`src/rtl/jesd204b_link_pkg.sv`:
```
// rtl/jesd204b_link_pkg.sv - shared constants and ILAS octet helper for the JESD204B TX link
package jesd204b_link_pkg;

  localparam logic [7:0] K28_5 = 8'hBC;
  localparam logic [7:0] K28_0 = 8'h1C;
  localparam logic [7:0] K28_3 = 8'h7C;
  localparam logic [7:0] K28_4 = 8'h9C;

  localparam logic [1:0] ST_CGS  = 2'd0;
  localparam logic [1:0] ST_ILAS = 2'd1;
  localparam logic [1:0] ST_DATA = 2'd2;

  localparam int ILAS_MULTIFRAMES = 4;
  localparam int ILAS_CFG_OCTETS  = 14;

  // Returns {k, octet} for ILAS octet index i of multiframe mf.
  function automatic logic [8:0] ilas_octet(
    input logic [7:0]                     i,
    input logic [1:0]                     mf,
    input logic [7:0]                     last_idx,
    input logic [ILAS_CFG_OCTETS*8-1:0]   cfg
  );
    logic [8:0] r;
    if (i == 8'd0)
      r = {1'b1, K28_0};
    else if (i == last_idx)
      r = {1'b1, K28_3};
    else if (mf == 2'd1 && i == 8'd1)
      r = {1'b1, K28_4};
    else if (mf == 2'd1 && i >= 8'd2 && i <= 8'd15)
      r = {1'b0, cfg[(int'(i) - 2) * 8 +: 8]};
    else
      r = {1'b0, i};
    return r;
  endfunction

endpackage

```
`src/rtl/jesd204b_lmfc_counter.sv`:
```
// rtl/jesd204b_lmfc_counter.sv - free-running LMFC octet counter, shareable across lanes
module jesd204b_lmfc_counter #(
  parameter int F = 2,
  parameter int K = 16
) (
  input  logic       clock,
  input  logic       reset,
  output logic [7:0] cnt,
  output logic       last
);

  assign last = (cnt == 8'(F * K - 1));

  // Count 0..F*K-1 and wrap; only reset clears it, never the link state.
  always_ff @(posedge clock or negedge reset) begin
    if (!reset)
      cnt <= 8'd0;
    else
      cnt <= last ? 8'd0 : cnt + 8'd1;
  end

endmodule

```
`src/rtl/jesd204b_tx_link_ctrl.sv`:
```
// rtl/jesd204b_tx_link_ctrl.sv - JESD204B TX lane sequencer CGS/ILAS/DATA; ILAS compiled only with JESD_ILAS_EN
module jesd204b_tx_link_ctrl
  import jesd204b_link_pkg::*;
#(
  parameter int F            = 2,
  parameter int K            = 16,
  parameter int SYNC_LOW_MIN = 4
) (
  input  logic         clock,
  input  logic         reset,
  input  logic         sync_n,
  input  logic [7:0]   data_in,
  input  logic [111:0] ilas_cfg,
  output logic [7:0]   tx_octet,
  output logic         tx_k,
  output logic         data_en,
  output logic         link_up,
  output logic         lmfc_pulse,
  output logic [1:0]   state
);

  localparam int RW = $clog2(SYNC_LOW_MIN + 1);

  logic [7:0]    lmfc_cnt;
  logic          lmfc_last;
  logic [7:0]    lmfc_nxt;
  logic [RW-1:0] low_run;
  logic [RW-1:0] low_run_nxt;
  logic          resync;
  logic [1:0]    state_nxt;
  logic [7:0]    octet_nxt;
  logic          k_nxt;

`ifdef JESD_ILAS_EN
  logic [1:0] mf_cnt;
  logic [1:0] mf_nxt;
`else
  logic unused_ilas_cfg;
  assign unused_ilas_cfg = ^ilas_cfg;
`endif

  jesd204b_lmfc_counter #(.F(F), .K(K)) u_lmfc (
    .clock (clock),
    .reset (reset),
    .cnt   (lmfc_cnt),
    .last  (lmfc_last)
  );

  // Outputs are registered from next-cycle values so they line up with lmfc_cnt.
  assign lmfc_nxt = lmfc_last ? 8'd0 : lmfc_cnt + 8'd1;

  // Count consecutive low sync_n samples outside CGS; a full run forces resync.
  always_comb begin
    resync      = 1'b0;
    low_run_nxt = low_run;
    if (state == ST_CGS || sync_n) begin
      low_run_nxt = '0;
    end else if (low_run == RW'(SYNC_LOW_MIN - 1)) begin
      resync      = 1'b1;
      low_run_nxt = '0;
    end else begin
      low_run_nxt = low_run + 1'b1;
    end
  end

  // Link state transitions; resync overrides everything, including ILAS end.
  always_comb begin
    state_nxt = state;
`ifdef JESD_ILAS_EN
    mf_nxt = mf_cnt;
`endif
    case (state)
      ST_CGS: begin
        if (sync_n && lmfc_last) begin
`ifdef JESD_ILAS_EN
          state_nxt = ST_ILAS;
          mf_nxt    = 2'd0;
`else
          state_nxt = ST_DATA;
`endif
        end
      end
`ifdef JESD_ILAS_EN
      ST_ILAS: begin
        if (lmfc_last) begin
          mf_nxt = mf_cnt + 2'd1;
          if (mf_cnt == 2'(ILAS_MULTIFRAMES - 1))
            state_nxt = ST_DATA;
        end
      end
`endif
      default: ;
    endcase
    if (resync)
      state_nxt = ST_CGS;
  end

  // Select the octet the encoder sees after the coming edge.
  always_comb begin
    octet_nxt = K28_5;
    k_nxt     = 1'b1;
    case (state_nxt)
      ST_DATA: begin
        octet_nxt = data_in;
        k_nxt     = 1'b0;
      end
`ifdef JESD_ILAS_EN
      ST_ILAS: {k_nxt, octet_nxt} = ilas_octet(lmfc_nxt, mf_nxt, 8'(F * K - 1), ilas_cfg);
`endif
      default: ;
    endcase
  end

  // State, counters and registered outputs; reset drops the lane back to CGS at once.
  always_ff @(posedge clock or negedge reset) begin
    if (!reset) begin
      state      <= ST_CGS;
      low_run    <= '0;
      tx_octet   <= K28_5;
      tx_k       <= 1'b1;
      data_en    <= 1'b0;
      link_up    <= 1'b0;
      lmfc_pulse <= 1'b1;
`ifdef JESD_ILAS_EN
      mf_cnt     <= 2'd0;
`endif
    end else begin
      state      <= state_nxt;
      low_run    <= low_run_nxt;
      tx_octet   <= octet_nxt;
      tx_k       <= k_nxt;
      data_en    <= (state_nxt == ST_DATA);
      link_up    <= (state_nxt == ST_DATA);
      lmfc_pulse <= (lmfc_nxt == 8'd0);
`ifdef JESD_ILAS_EN
      mf_cnt     <= mf_nxt;
`endif
    end
  end

endmodule
```
`config.mk`:
```
export PLATFORM = ihp-sg13g2
export DESIGN_NAME = jesd204b_tx_link_ctrl
export DESIGN_NICKNAME = d
export VERILOG_FILES = /design/src/rtl/jesd204b_link_pkg.sv /design/src/rtl/jesd204b_lmfc_counter.sv /design/src/rtl/jesd204b_tx_link_ctrl.sv
export SDC_FILE = /design/constraint.sdc
export NUM_CORES = 1
export LEC_CHECK = 0
export BUFFER_PORTS_ARGS = -buffer_cell sg13g2_buf_4
export CAP_MARGIN = 20
export CORE_MARGIN = 25
export CORE_UTILIZATION = 35
export DETAILED_ROUTE_END_ITERATION = 8
export PLACE_DENSITY = 0.91
export RECOVER_POWER = 50
export SLEW_MARGIN = 20
export SYNTH_ARGS = -nofsm -noshare
export SYNTH_HDL_FRONTEND = slang
export SYNTH_HIERARCHICAL = 1
export SYNTH_SLANG_ARGS = --single-unit
```
`constraint.sdc`:
```
create_clock -name clock -period 1.5 [get_ports clock]
set_input_delay 0.225 -clock clock [delete_from_list [all_inputs] [get_ports clock]]
set_output_delay 0.225 -clock clock [all_outputs]
set_load 0.02 [all_outputs]
```
; Yosys cells after proc, flatten, opt, wreduce, memory -nomap -nowiden
; Cells that the tools add are included.
[word_totals]
mem_bits_rw = 0
out_inout_bits = 14
wordCells = 26
inputBits = 123
mem_count = 0
mem_bits_ro = 0
latchBits = 0
ff_bits = 24
[op_classes]
eq_ne = 3
add_sub_neg = 2
n_lt_le_gt_ge = 0
n_reduce_logical = 4
muxes = 10
div_mod_pow = 0
shift = 0
bitwise = 0
mul = 0
[op_table]
columns = op, n
row1 = $mux W8, 2
row2 = $add A8 B1 Y8 const B, 1
row3 = $eq A8 B5 Y1 const B, 1
row4 = $logic_not A8 Y1, 1
row5 = $mux W2, 3
row6 = $mux W3, 2
row7 = $add A3 B1 Y3 const B, 1
row8 = $eq A3 B2 Y1 const B, 1
row9 = $mux W1, 3
row10 = $eq A2 B2 Y1 const B, 1
row11 = $logic_not A2 Y1, 1
row12 = $logic_and A1 B1 Y1, 1
row13 = $logic_or A1 B1 Y1, 1

; Longest topological paths before layout
; Gate-level depths: netlist (run 1).
[depth]
depth_word = 7
depth_mapped = 5
depth_no_buf = 5

; By module
; The synthesis (run 1) kept the hierarchy.
[modules_own_cells]
columns = module, area_each_um2, cells_per_inst, instances, seq_area_each_um2
row1 = jesd204b_tx_link_ctrl, 1233.8, 55, 1, 783.8
row2 = jesd204b_lmfc_counter, 591.5, 25, 1, 391.9

; Worst setup path after synthesis (run 1)
; No wires, ideal clock.
[synth_path]
path_kind = reg2reg
start = register u_lmfc.cnt[0]
end = register tx_octet[0]
path_buffers = 0
setup_time_ns = 0.145
required_ns = 1.355
path_stages_with_launch = 6
period_less_slack_ns = 1.216
slack_ns = 0.284
t_arrival_ns = 1.071
path_cell_list = dfrbpq_1 and4_2 nand2_2 nor4_1 a21oi_2 nor4_1
[synth_via]
elab_chain_len = 7
[synth_lines]
columns = element, line_no
row1 = from (decl), jesd204b_lmfc_counter.sv:8  ; output logic [7:0] cnt,
row2 = from (signal assigned), jesd204b_lmfc_counter.sv:19  ; cnt <= last ? 8'd0 : cnt + 8'd1;
row3 = $eq A8 B5 Y1, jesd204b_lmfc_counter.sv:12  ; assign last = (cnt == 8'(F * K - 1));
row4 = net lmfc_last, jesd204b_tx_link_ctrl.sv:25  ; logic lmfc_last;
row5 = $logic_and A1 B1 Y1, jesd204b_tx_link_ctrl.sv:74  ; if (sync_n && lmfc_last) begin
row6 = $mux W2, jesd204b_tx_link_ctrl.sv:74
row7 = $mux W2, jesd204b_tx_link_ctrl.sv:72  ; case (state)
row8 = $mux W2, jesd204b_tx_link_ctrl.sv:94  ; if (resync)
row9 = $eq A2 B2 Y1, jesd204b_tx_link_ctrl.sv:102  ; case (state_nxt)
row10 = $mux W8, jesd204b_tx_link_ctrl.sv:102
row11 = net octet_nxt[0], jesd204b_tx_link_ctrl.sv:31  ; logic [7:0] octet_nxt;
row12 = to (signal assigned), jesd204b_tx_link_ctrl.sv:130  ; tx_octet <= octet_nxt;
row13 = to (decl), jesd204b_tx_link_ctrl.sv:14  ; output logic [7:0] tx_octet,
; The timed path passes the listed nets, and every way through them passes these cells.

; Final worst setup path (run 1)
[layout_path]
start = register u_lmfc.cnt[0]
end = register tx_octet[5]
[layout_via]
elab_chain_len = 7
[layout_lines]
columns = element, line_no
row1 = $eq A8 B5 Y1, jesd204b_lmfc_counter.sv:12
row2 = net lmfc_last, jesd204b_tx_link_ctrl.sv:25
row3 = $logic_and A1 B1 Y1, jesd204b_tx_link_ctrl.sv:74
row4 = $mux W2, jesd204b_tx_link_ctrl.sv:74
row5 = $mux W2, jesd204b_tx_link_ctrl.sv:72
row6 = $mux W2, jesd204b_tx_link_ctrl.sv:94
row7 = $eq A2 B2 Y1, jesd204b_tx_link_ctrl.sv:102
row8 = $mux W8, jesd204b_tx_link_ctrl.sv:102
; The timed path passes the listed nets, and every way through them passes these cells.

==> results of run 1 <==
[state kept, by name (all words and copies together) (netlist names)]
name	cells
lmfc_pulse	1
u_lmfc/cnt	8
tx_k	1
tx_octet	8
state	2
link_up	1
low_run	3
[critical path: stages, from the launching register on]
cell	delay, ns
sg13g2_dfrbpq_1	0.24
sg13g2_and4_2	0.24
sg13g2_nand2_2	0.08
sg13g2_nor4_2	0.14
sg13g2_a21oi_2	0.12
sg13g2_buf_1	0.19
sg13g2_nor4_2	0.12
[layer usage]
layer   share of wire  track usage  wire length (um)
Metal2           0.65       0.0894              1910
Metal4         0.0071            0                21
Metal3           0.34       0.0339              1010
Metal5              0            0                 0
[stage by stage]
step	hold slack, ns	worst slack (ns)	std cells
after global routing	0.155	0.102	113
after detailed placement	0.279	0.155	108
after global placement	0.270	0.218	108
after floorplan	0.258	0.284	80
final	0.169	0.221	113
after CTS	0.164	0.129	113
[area by class of cell]
cell class                 count  area share
inverter                      12      0.0289
multi-input combinational     41       0.244
sequential                    24       0.521
timing repair buffer          31       0.174
clock buffer                   5      0.0322
[kinds of logic after synthesis]
logic type                count (synthesis)  synth area share
AOI/OAI and AO/OA                         2            0.0129
muxes                                     1           0.00994
and+or+nand+nor                          31             0.220
buffers and inverters                    15            0.0577
xor gates and xnor gates                  7            0.0557
DFF                                      24             0.644
[placed cells by master, fill, tap and decap left out]
cell / n
sg13g2_a21oi_2: 1
sg13g2_nor4_1: 1
sg13g2_a21oi_1: 1
sg13g2_buf_1: 8
sg13g2_xor2_1: 2
sg13g2_nor4_2: 9
sg13g2_buf_4: 28
sg13g2_nand2_1: 3
sg13g2_nand2_2: 1
sg13g2_nand3_1: 2
sg13g2_nor3_2: 1
sg13g2_xnor2_1: 5
sg13g2_inv_1: 12
sg13g2_nor2_1: 5
sg13g2_nor3_1: 3
sg13g2_nand3b_1: 1
sg13g2_and4_2: 1
sg13g2_mux2_1: 1
sg13g2_nand4_1: 3
sg13g2_nor2b_1: 1
sg13g2_dfrbpq_1: 24
[worst max-delay path by stage]
stage / endpoint / slack [ns]
2_1_floorplan: tx_octet[0] / 0.28
3_3_place_gp: tx_octet[4] / 0.22
3_5_place_dp: tx_octet[5] / 0.15
4_1_cts: tx_octet[5] / 0.13
5_1_grt: tx_octet[5] / 0.10
6_report: tx_octet[5] / 0.22
[power by group through the flow]
stage,clock (mW),sequential [mW],combinational (mW)
finish,0.244,0.933,0.171
global route,0.279,0.936,0.187
CTS,0.251,0.934,0.177
detailed placement,0,0.943,0.176
global placement,0,0.941,0.171
floorplan,0,0.952,0.0641
[timing repair]
item | in CTS | in global routing
resized for setup | 0 | 1
hold buffers | 0 | 0
setup endpoints to repair | 0 | 1
==> flow_results.org, run 1 <==
** Setup path
- Endpoint of the worst register-to-register path :: tx_octet[5]
- In this run the worst path has a maximum fanout of 7.
- For flop-to-flop paths, the worst setup slack is 0.22 ns.
- For the worst setup path, the data arrival time is 1.32 ns.
- Kind of capture point of the worst setup path :: flop
- Launch point of the critical path :: u_lmfc/cnt[0]
- The startpoint identified for the worst register-to-register timing path is u_lmfc/cnt[0].
- The number of cells on the worst reg-to-reg path is 6.
- Worst endpoint required time :: around 1.5 ns
- The worst setup path is launched from a flop.
- The critical path is of the reg2reg type.

** Floorplan
- Area of the core region :: 4870 um^2
- In this run the vertical extent of the chip is 122 um.
- The floorplan has 18 rows.
- The initial utilization of the core area, before any placement, comes to 0.375.
- 137 I/O pins were placed.
- Full die area :: 14900 um^2
- Tapcell count :: 0
- Die outline width :: 122 um

** Layout
- Relative to the synthesized area, the layout overhead comes to 23.7%.
- Summing all multi-input logic gate instances after layout gives 552 um^2.
- Post-layout util :: 0.464
- Inserted Diodes :: 0
- Of the cells placed in the final design, the portion with a size suffix greater than 1 is 0.363.
- Sequential cell area :: 1180 um^2
- In the final design database the tool counted 238 nets.
- Fill cells in the final layout number 282.
- Layout Cell Area excl Fill :: 2260 um^2

** Yosys
- Proportion of netlist area held by the largest area contributor :: 0.644
- The average instance in the mapped netlist occupies approximately 23 um^2.
- In the synthesized netlist, the cells that appear most often are sg13g2_dfrbpq_1 (24), sg13g2_inv_1 (12), sg13g2_nor4_2 (8).
- By instance count, the leading cell after synthesis is sg13g2_dfrbpq_1.
- The netlist uses 23 different library cells.
- Leading cell types by total area after synthesis :: sg13g2_dfrbpq_1 (64%), sg13g2_nor4_2 (9.5%), sg13g2_xnor2_1 (4.0%), sg13g2_inv_1 (3.6%), sg13g2_nand4_1 (1.8%)
- Post-synth design cell area :: 1830 um^2
- Synth Instances :: 80
- The number of nets in the synthesized netlist is 203.
- Most used flip-flop cell after synthesis :: sg13g2_dfrbpq_1
- Number of flip-flops and latches in the synthesized netlist :: 24
- For this run, the number of Yosys warnings is 4.
- The share of the Yosys chip area taken by registers is 0.644.
- Largest area contributor in the netlist :: sg13g2_dfrbpq_1

** Power
- Worst vdd ir :: between 0.003 and 0.004 V
- Share of total power in sequential cells :: 0.692
- Clock network fraction of total power :: 0.181
- Of the total power, the share spent switching nets is 0.167.
- Total internal power :: 1.12 mW
- In this run the power density over the cells is between 500 and 600 nW/um^2.
- The analysis attributes to cell leakage a power of 176 nW.
- Part of the total power dissipated in combinational logic :: 0.127
- Power comes to around 1.3 mW.
- P_sw :: 0.225 mW

** Clocking
- TritonCTS built the clock tree.
- Counting along the longest clock path gives a buffer depth of 2.
- Clock-pin slew was measured on the worst setup and hold paths at 0.04 ns.
- CTS Buf Count :: 5
- Post-CTS setup buffers :: 0
- At the later pin of the worst-skew pair, clock insertion delay measures 0.19 ns.
- For this design, the sink count on the clock tree is 24.
- CTS built an H-tree with a depth of 2.
- Clock root buffer :: sg13g2_buf_4

** Status
- Run status :: complete, no violations

** Drt
- Total via count after detailed routing :: 654
- Overall routed net length :: 2950 um
- After detailed routing, the average wire length per cell comes to 26.1 um.
- After detailed routing, the number of remaining DRC violations is 0.
- Vias per cell :: 5.79
- Remaining number of nets flagged by the antenna check after routing :: 0
- Initial DRC count :: 51
- Count of TritonRoute iterations in the first routing pass :: 2

** Min path
- Startpoint of the most critical hold path :: data_in[3]
- The tightest min-delay check is of the in2reg type.
- The worst hold path passes through 2 cells.
- Hold worst-path end :: tx_octet[3]

** Timing
- Summed over all failing endpoints, the final setup total negative slack is 0 ns.
- Worst clock skew :: around 0.0025 ns
- Counting I/O delays and the setup requirement, the final critical path takes between 1 and 1.5 ns.
- Period utilisation layout :: 0.853
- Setup violations remaining at the end of the flow were counted as 0.
- Pins over their fanout limit :: 0
- Final-report max-slew violation count :: 0
- Setup repair after global routing left no endpoint under its margin.
- Peak clock frequency supported by timing :: 782 MHz
- At the pin with the least slew margin, the transition time is 0.251 ns.
- The final-report hold violation count came to 0.
- In this run the tightest slew margin relative to its limit is 0.900.

** Placed design
- Cell area after placement :: ~2200 um^2
- The HPWL after detailed placement is ~2400 um.
- Count of buffers inserted at the top-level ports :: 24
- Routability congestion estimate :: around 0.47

** Global route
- Initial antenna violation count :: 0
- After global routing the overflow that remains totals 0.
- GRT Resource Usage Total :: 0.0291
- Pin count of the biggest net entering global routing :: 9
- The via count of the first global-routing pass came to 666.
- Global-route wire length before repair :: 4580 um

** Job
- The tool flagged a number of max-cap violations equal to 0.
(Power assumes the default switching activity.)
==> run 2: changes to the inputs <==
--- a/config.mk
+++ b/config.mk
@@ -8,12 +8,11 @@
 export BUFFER_PORTS_ARGS = -buffer_cell sg13g2_buf_4
 export CAP_MARGIN = 20
 export CORE_MARGIN = 25
-export CORE_UTILIZATION = 35
+export CORE_UTILIZATION = 37
 export DETAILED_ROUTE_END_ITERATION = 8
-export PLACE_DENSITY = 0.91
+export PLACE_DENSITY = 0.95
 export RECOVER_POWER = 50
 export SLEW_MARGIN = 20
 export SYNTH_ARGS = -nofsm -noshare
 export SYNTH_HDL_FRONTEND = slang
-export SYNTH_HIERARCHICAL = 1
 export SYNTH_SLANG_ARGS = --single-unit
==> constraint.sdc (replaced) <==
create_clock -name clock -period 1.6 [get_ports clock]
set_input_delay 0.24 -clock clock [delete_from_list [all_inputs] [get_ports clock]]
set_output_delay 0.24 -clock clock [all_outputs]
set_load 0.02 [all_outputs]
==> run 2 against run 1 <==
  * Die area decreased by 4.0%
  * Non-clock buffer count grew 2
  * Routed wire length grew 8.2%
  * Via count rose by 12%
  * Critical path type unchanged
  * Highest routed layer unchanged
  * Clock skew up 0.0060 ns
  * Final cell count grew 5.3%
  * Hold slack improved by 0.018 ns
  * Synthesized area down 1.4%
==> flow_results.org, run 2 <==
** Status
- Run status: complete, no violations (unchanged).

** Layout
- Inserted Diodes :: 0 (unchanged)
- Largest registers in the final layout: tx_octet (8), u_lmfc.cnt (8), low_run (3) (was tx_octet (8), u_lmfc/cnt (8), low_run (3)).
- NumNets Final :: 244 (was 238)
- Share of cells above drive strength 1 :: 0.235 (was 0.363)
- The leading cell type in the layout, fill and taps excluded is sg13g2_dfrbpq_1 (was sg13g2_buf_4).
- Area added between synthesis and finish :: 22.5% (was 23.7%)
- Leading cell types in the layout, fill and taps excluded :: sg13g2_dfrbpq_1 (24), sg13g2_buf_4 (23), sg13g2_inv_1 (10), sg13g2_buf_1 (10), sg13g2_a221oi_1 (9) (was sg13g2_buf_4 (28), sg13g2_dfrbpq_1 (24), sg13g2_inv_1 (12))

** Global route
- The first-pass GRT wire length came to 5140 um (was 4580 um).
- The all-layer global routing usage came to 0.0330 (was 0.0291).
- The final global-route overflow total was 0 (unchanged).
- The initial antenna violation count came to 0 (unchanged).
- The via count of the first global-routing pass came to 767 (was 666).
- The largest net degree at the start of global routing is 9 (unchanged).

** Setup path
- Kind of capture point of the worst setup path :: flop (unchanged)
- Worst path slowest cell :: sg13g2_dfrbpq_1 (unchanged)
- Critical-path cell list :: and4_1 > nand4_1 > buf_1 > a221oi_1 (was and4_2 > nand2_2 > nor4_2 > a21oi_2 > buf_1 > nor4_2)
- The signal arrival time at the worst endpoint is 1.30 ns (was 1.32 ns).
- The type of the setup path with the least slack was reg2reg (unchanged).
- Worst endpoint required time :: 1.64 ns (was 1.54 ns)
- The maximum fanout count along the critical path was 8 (was 7).
- Worst setup SP type :: flop (unchanged)
- Critical Path Max Stage Delay :: 0.24 ns (about the same)

** Placed design
- The estimated wirelength of the detail-placed design came to 2620 um (was 2410 um).
- The final estimated routing congestion in global placement came to 0.541 (was 0.471).
- The number of input and output port buffers inserted came to 24 (unchanged).

** Timing
- The achievable clock frequency is 793 MHz (was 782 MHz).
- The actual transition at the worst max-transition pin came to 0.237 ns (was 0.251 ns).
- The total of endpoints with negative setup slack in the final report was 0 (unchanged).
- The setup skew after layout is 0.00848 ns (was 0.00250 ns).
- Period utilisation layout :: 0.788 (was 0.853)
- Final period demand of the worst path :: 1.26 ns (was 1.28 ns)
- Hold Fails Final Rpt :: 0 (unchanged)
- The count of pins over their slew limit came to 0 (unchanged).
- Setup TNS :: 0 ns (unchanged)
- Setup repair after global routing missed its margin: no (unchanged).
- The worst slew margin relative to its limit is 0.906 (was 0.900).
- Pins over their fanout limit :: 0 (unchanged)

** Clocking
- Post-CTS setup buffers :: 0 (unchanged)
- The TritonCTS clock tree is built (unchanged).
- CTS Buf Count :: 5 (unchanged)
- Clock root buffer :: sg13g2_buf_2 (was sg13g2_buf_4)
- The clock slew seen by the registers of the worst setup and hold paths is 0.07 ns (was 0.04 ns).
- The clock latency of the later-clocked register in the worst-skew pair came to 0.19 ns (about the same).
- The total clock sinks was 24 (unchanged).
- The worst-case clock buffer depth was 2 (unchanged).
- CTS H-Tree Depth :: 2 (unchanged)
- Count of hold buffers inserted by post-cts repair :: 0 (unchanged)
- The number of gates resized after CTS is 0 (unchanged).

** Yosys
- The mean instance size in the synthesized netlist is 21.2 um^2 (was 22.8 um^2).
- The number of cells produced by synthesis came to 85 (was 80).
- Post-synth design cell area :: 1800 um^2 (was 1830 um^2)
- Number of flip-flops and latches in the synthesized netlist :: 24 (unchanged)
- Proportion of netlist area held by the largest area contributor :: 0.653 (was 0.644)
- Most used flip-flop cell after synthesis :: sg13g2_dfrbpq_1 (unchanged)
- Leading cell types by total area after synthesis :: sg13g2_dfrbpq_1 (65%), sg13g2_a221oi_1 (7.3%), sg13g2_xnor2_1 (4.0%), sg13g2_inv_1 (3.0%), sg13g2_or2_1 (3.0%) (was sg13g2_dfrbpq_1 (64%), sg13g2_nor4_2 (9.5%), sg13g2_xnor2_1 (4.0%), sg13g2_inv_1 (3.6%), sg13g2_nand4_1 (1.8%))
- The cell with the most instances after synthesis is sg13g2_dfrbpq_1 (unchanged).
- Unique masters post-synth :: 23 (unchanged)
- The largest area contributor in the synthesized netlist is sg13g2_dfrbpq_1 (unchanged).
- The sequential area share after synthesis is 0.653 (was 0.644).
- Syn Nets :: 208 (was 203)
- Yosys warns :: 1 (was 4)
- Commonest cells in the netlist: sg13g2_dfrbpq_1 (24), sg13g2_inv_1 (10), sg13g2_a221oi_1 (9) (was sg13g2_dfrbpq_1 (24), sg13g2_inv_1 (12), sg13g2_nor4_2 (8)).

** Power
- The power spent charging and discharging nets came to 0.364 mW (was 0.225 mW).
- The cell-internal power is 1.19 mW (was 1.12 mW).
- The reported leakage power was 170 nW (was 176 nW).
- Share of total power in sequential cells :: 0.637 (was 0.692)
- The clock power share came to 0.110 (was 0.181).
- P per Cell Area :: 705 nW/um^2 (was 597 nW/um^2)
- Part of the total power dissipated in combinational logic :: 0.253 (was 0.127)
- Sum of internal, switching and leakage power :: 1.55 mW (was 1.35 mW)
- The switching fraction of total power is 0.234 (was 0.167).
- The maximum vdd drop was 0.00141 V (was 0.00353 V).

** Drt
- DRC violation count after routing :: 0 (unchanged)
- Vias per cell :: 6.18 (was 5.79)
- Total via count after detailed routing :: 735 (was 654)
- Remaining number of nets flagged by the antenna check after routing :: 0 (unchanged)
- Count of TritonRoute iterations in the first routing pass :: 4 (was 2)
- Initial DRC count :: 29 (was 51)
- The mean routed wirelength per cell is 26.8 um (was 26.1 um).
- The total length of routed wires is 3190 um (was 2950 um).

** Floorplan
- The core footprint is 4700 um^2 (was 4870 um^2).
- Initial core utilization :: 0.383 (was 0.375)
- Die outline width :: 120 um (was 122 um)
- The number of ports placed on the die boundary was 137 (unchanged).
- Die Height :: 120 um (was 122 um)
- The total die area is 14300 um^2 (was 14900 um^2).
- Row cnt :: 18 (unchanged)
- The tap cell instance count was 0 (unchanged).

** Job
- Max-Cap Viols :: 0 (unchanged)

** Min path
- The worst min-delay path class is in2reg (unchanged).
[run 2: final timing paths]
kind | slack, ns | depth (start not counted) | start | to
min in group asynchronous | 0.30 | 1 | reset | u_lmfc.cnt[6]
worst min register to register | 0.30 | 1 | low_run[0] | low_run[0]
worst max register to register | 0.34 | 4 | u_lmfc.cnt[0] | link_up
max in group asynchronous | 0.87 | 3 | reset | tx_octet[4]
worst max-delay path | 0.34 | 4 | u_lmfc.cnt[0] | link_up
worst min-delay path | 0.19 | 2 | sync_n | low_run[1]
[run 2: stage by stage]
stage / utilization / hold slack [ns] / instances / cell area (um^2) / setup slack, ns
after CTS: 0.471 / 0.187 / 119 / 2210 / 0.376
after global routing: 0.469 / 0.178 / 119 / 2200 / 0.244
final: 0.469 / 0.187 / 119 / 2200 / 0.339
after global placement: 0.461 / 0.268 / 114 / 2170 / 0.437
after floorplan: - / 0.257 / 85 / 1800 / 0.664
after detailed placement: 0.461 / 0.283 / 114 / 2170 / 0.405
[run 2: layout make-up]
type / instances / area, um^2
clock buffer: 5 / 45.4
multi-input combinational: 47 / 523
sequential: 24 / 1180
timing repair buffer: 33 / 406
inverter: 10 / 54.4
fill: 266 / 2500
[run 2: cell families after synthesis]
| kind of cell | synth area share |
|---|---|
| compound gates | 0.0887 |
| xor+xnor | 0.0565 |
| buf+inv | 0.0554 |
| flops | 0.653 |
| mux | 0.0101 |
| simple gates | 0.136 |
[run 2: per-layer routing]
layer	global-route usage	wire [um]	up-vias
Metal3	0.0456	1360	16
Metal2	0.0912	1760	336
Metal1	-	-	383
Metal4	0.000995	65	0
Metal5	0	0	-
[run 2: power groups by stage]
stage	Clock, mW	Combinational, mW	Sequential [mW]
2_1_floorplan	0	0.154	1.03
3_3_place_gp	0	0.377	0.998
3_5_place_dp	0	0.394	1.01
4_1_cts	0.174	0.399	0.992
5_1_grt	0.196	0.435	0.998
6_report	0.171	0.393	0.991
[run 2: critical path, delay by kind of cell, from the launching register on]
kind	cells	cell delay, ns
buf+inv	1	0.19
flops	1	0.24
simple gates	2	0.48
compound gates	1	0.19
==> run 3: changes to the inputs <==
--- a/config.mk
+++ b/config.mk
@@ -8,9 +8,9 @@
 export BUFFER_PORTS_ARGS = -buffer_cell sg13g2_buf_4
 export CAP_MARGIN = 20
 export CORE_MARGIN = 25
-export CORE_UTILIZATION = 37
+export CORE_UTILIZATION = 31
 export DETAILED_ROUTE_END_ITERATION = 8
-export PLACE_DENSITY = 0.95
+export PLACE_DENSITY = 0.86
 export RECOVER_POWER = 50
 export SLEW_MARGIN = 20
 export SYNTH_ARGS = -nofsm -noshare
==> constraint.sdc (replaced) <==
create_clock -name clock -period 1 [get_ports clock]
set_input_delay 0.15 -clock clock [delete_from_list [all_inputs] [get_ports clock]]
set_output_delay 0.15 -clock clock [all_outputs]
set_load 0.02 [all_outputs]
==> run 3 against run 2 <==
  * Sequential power is 60% higher
  * Cell area up 5.1%
  * Fmax rose by 30%
  * Total power rose by 66%
  * Clock power up 120%
  * Critical path depth did not move
  * Die area up 11%
  * Largest power group unchanged
  * Highest routed layer unchanged
==> flow_results.org, run 3 (same netlist as run 2, synthesis figures left out) <==
** Status
- Run status: complete, no violations (unchanged).

** Floorplan
- Die outline width :: 126 um (was 120 um)
- The total die area is 15900 um^2 (was 14300 um^2).
- Die Height :: 126 um (was 120 um)
- Row cnt :: 19 (was 18)
- The starting density of the core was 0.333 (was 0.383).
- Area of the core region :: 5410 um^2 (was 4700 um^2)
- Num ports :: 137 (unchanged)
- The tap cell instance count was 0 (unchanged).

** Setup path
- Critical-path cell list :: and4_2 > nand4_1 > buf_2 > a221oi_1 (was and4_1 > nand4_1 > buf_1 > a221oi_1)
- The startpoint of the worst setup timing path is u_lmfc.cnt[1] (was u_lmfc.cnt[0]).
- The kind of launch point of the worst setup path is a flop (unchanged).
- The signal arrival time at the worst endpoint was 1.00 ns (was 1.30 ns).
- The internal reg-to-reg setup slack came to 0.03 ns (was 0.34 ns).
- Kind of capture point of the worst setup path :: flop (unchanged)
- Worst endpoint required time :: 1.03 ns (was 1.64 ns)
- The depth of the most critical reg-to-reg path came to 4 (unchanged).
- Max Fanout on Critical Path :: 3 (was 8)
- Kind of critical path :: reg2reg (unchanged)
- Endpoint of the worst register-to-register path :: tx_k (was link_up)
- The startpoint of the most critical register-to-register path is u_lmfc.cnt[1] (was u_lmfc.cnt[0]).
- The delay of the slowest critical-path stage was 0.19 ns (was 0.24 ns).
- Worst setup endpoint :: tx_k (was link_up)
- The cell with the largest stage delay on the worst path was sg13g2_dfrbpq_1 (unchanged).

** Global route
- Initial antenna violation count :: 0 (unchanged)
- Global route total overflow :: 0 (unchanged)
- Global-route wire length before repair :: 4850 um (was 5140 um)
- Pin count of the biggest net entering global routing :: 9 (unchanged)
- The via count of the first global-routing pass came to 719 (was 767).
- The all-layer global routing usage came to 0.0281 (was 0.0330).

** Timing
- Tightest hold margin :: 0.107 ns (was 0.187 ns)
- Setup repair after global routing missed its margin :: yes (was no)
- Slew of the pin with the lowest slew margin :: 0.200 ns (was 0.237 ns)
- Final-report max-slew violation count :: 0 (unchanged)
- Hold Fails Final Rpt :: 0 (unchanged)
- The achievable clock frequency came to 1030 MHz (was 793 MHz).
- The worst slew margin relative to its limit is 0.920 (was 0.906).
- Pins over their fanout limit :: 0 (unchanged)
- Period utilisation layout :: 0.969 (was 0.788)
- Final-report setup violation count :: 0 (unchanged)
- The post-layout worst setup margin is 0.0308 ns (was 0.339 ns).
- The setup skew after layout was 0.00721 ns (was 0.00848 ns).
- Final period demand of the worst path :: 0.969 ns (was 1.26 ns)

** Layout
- Inserted Diodes :: 0 (unchanged)
- The leading cell type in the layout, fill and taps excluded is sg13g2_buf_4 (was sg13g2_dfrbpq_1).
- Leading cell types in the layout, fill and taps excluded :: sg13g2_buf_4 (28), sg13g2_dfrbpq_1 (22), sg13g2_buf_1 (17) (was sg13g2_dfrbpq_1 (24), sg13g2_buf_4 (23), sg13g2_inv_1 (10), sg13g2_buf_1 (10), sg13g2_a221oi_1 (9))
- Area added between synthesis and finish :: 28.7% (was 22.5%)
- Post-layout util :: 0.428 (was 0.469)
- Largest registers in the final layout :: tx_octet (8), u_lmfc.cnt (8), low_run (3) (unchanged)
- NumNets Final :: 253 (was 244)
- Share of cells above drive strength 1 :: 0.266 (was 0.235)

** Clocking
- CTS clock-pin slew for the worst setup and hold paths :: 0.05 ns (was 0.07 ns)
- CTS Buf Count :: 5 (unchanged)
- The clock latency of the later-clocked register in the worst-skew pair was 0.19 ns (about the same).
- The number of H-tree levels came to 2 (unchanged).
- The total clock sinks is 24 (unchanged).
- Clock root buffer :: sg13g2_buf_4 (was sg13g2_buf_2)
- The TritonCTS clock tree was built (unchanged).
- Bufs on Longest Clock Path :: 2 (unchanged)

** Placed design
- The estimated wirelength of the detail-placed design was 2620 um (about the same).
- The number of input and output port buffers inserted came to 24 (unchanged).
- The worst setup timing slack at the placement stage came to -0.0267 ns (was 0.405 ns).
- The final estimated routing congestion in global placement was 0.518 (was 0.541).

** Drt
- Detailed-route wire length per cell :: 25.4 um (was 26.8 um)
- The total length of routed wires was 3260 um (was 3190 um).
- DRC violation count after routing :: 0 (unchanged)
- The number of iterations in the first detailed-routing pass was 4 (unchanged).
- The initial DRC count came to 26 (was 29).
- Remaining number of nets flagged by the antenna check after routing :: 0 (unchanged)
- Vias per cell :: 5.84 (was 6.18)
- The total number of vias came to 747 (was 735).

** Min path
- Tightest Hold Check Type :: in2reg (unchanged)

** Power
- Worst vdd ir :: 0.00383 V (was 0.00141 V)
- Leakage power figure :: 205 nW (was 170 nW)
- The total design power was 2.59 mW (was 1.55 mW).
- The power per standard cell area came to 1120 nW/um^2 (was 705 nW/um^2).

** Job
- The max-cap violation count came to 0 (unchanged).
[run 3: changes by cell type in the layout (fill, tap and decap cells not counted), sizes merged]
cell	before	now
buf	38	47
[run 3: how the worst min path moves through the flow]
stage,startpoint,endpoint,slack [ns],depth (start not counted)
global route,sync_n,low_run[0],0.11,2
detailed placement,low_run[0],low_run[0],0.28,1
floorplan,sync_n,low_run[1],0.21,1
CTS,sync_n,low_run[1],0.11,2
finish,sync_n,low_run[1],0.11,2
global placement,low_run[0],low_run[0],0.27,1
[run 3: where the power goes]
group	switching, mW	internal [mW]
registers	0.0564	1.53
logic	0.345	0.282
clock network	0.187	0.184
total	0.588	2.00
[run 3: critical path, delay by kind of cell (launching register included)]
family	cells	cell delay (ns)
and+or+nand+nor	2	0.34
DFF	1	0.19
AOI/OAI and AO/OA	1	0.17
buffers and inverters	1	0.12
[run 3: repair_timing]
item / 4_1_cts / 5_1_grt
gates resized for setup: 2 / 3
pin swaps: 1 / 7
hold buffers: 0 / 0
setup buffers: 0 / 3
endpoints found under the setup margin: 10 / 10
[run 3: area by class of cell]
class                      instances  area, um^2
multi-input combinational         47         535
sequential                        24        1180
clock buffer                       5        72.6
timing repair buffer              42         475
fill                             336        3100
inverter                          10        54.4
[run 3: per-stage QoR]
step	TNS (ns)	cell area, um^2	instances
finish	0	2320	128
global placement	0	2210	120
floorplan	0	1800	85
detailed placement	-0.0886	2210	120
CTS	0	2300	125
global route	-0.107	2320	128
[run 3: layer usage]
layer / wire [um] / part of all wire / GRT usage
Metal5: 0 / 0 / 0
Metal4: 43 / 0.013 / 0
Metal3: 1370 / 0.42 / 0.0436
Metal2: 1840 / 0.57 / 0.0721
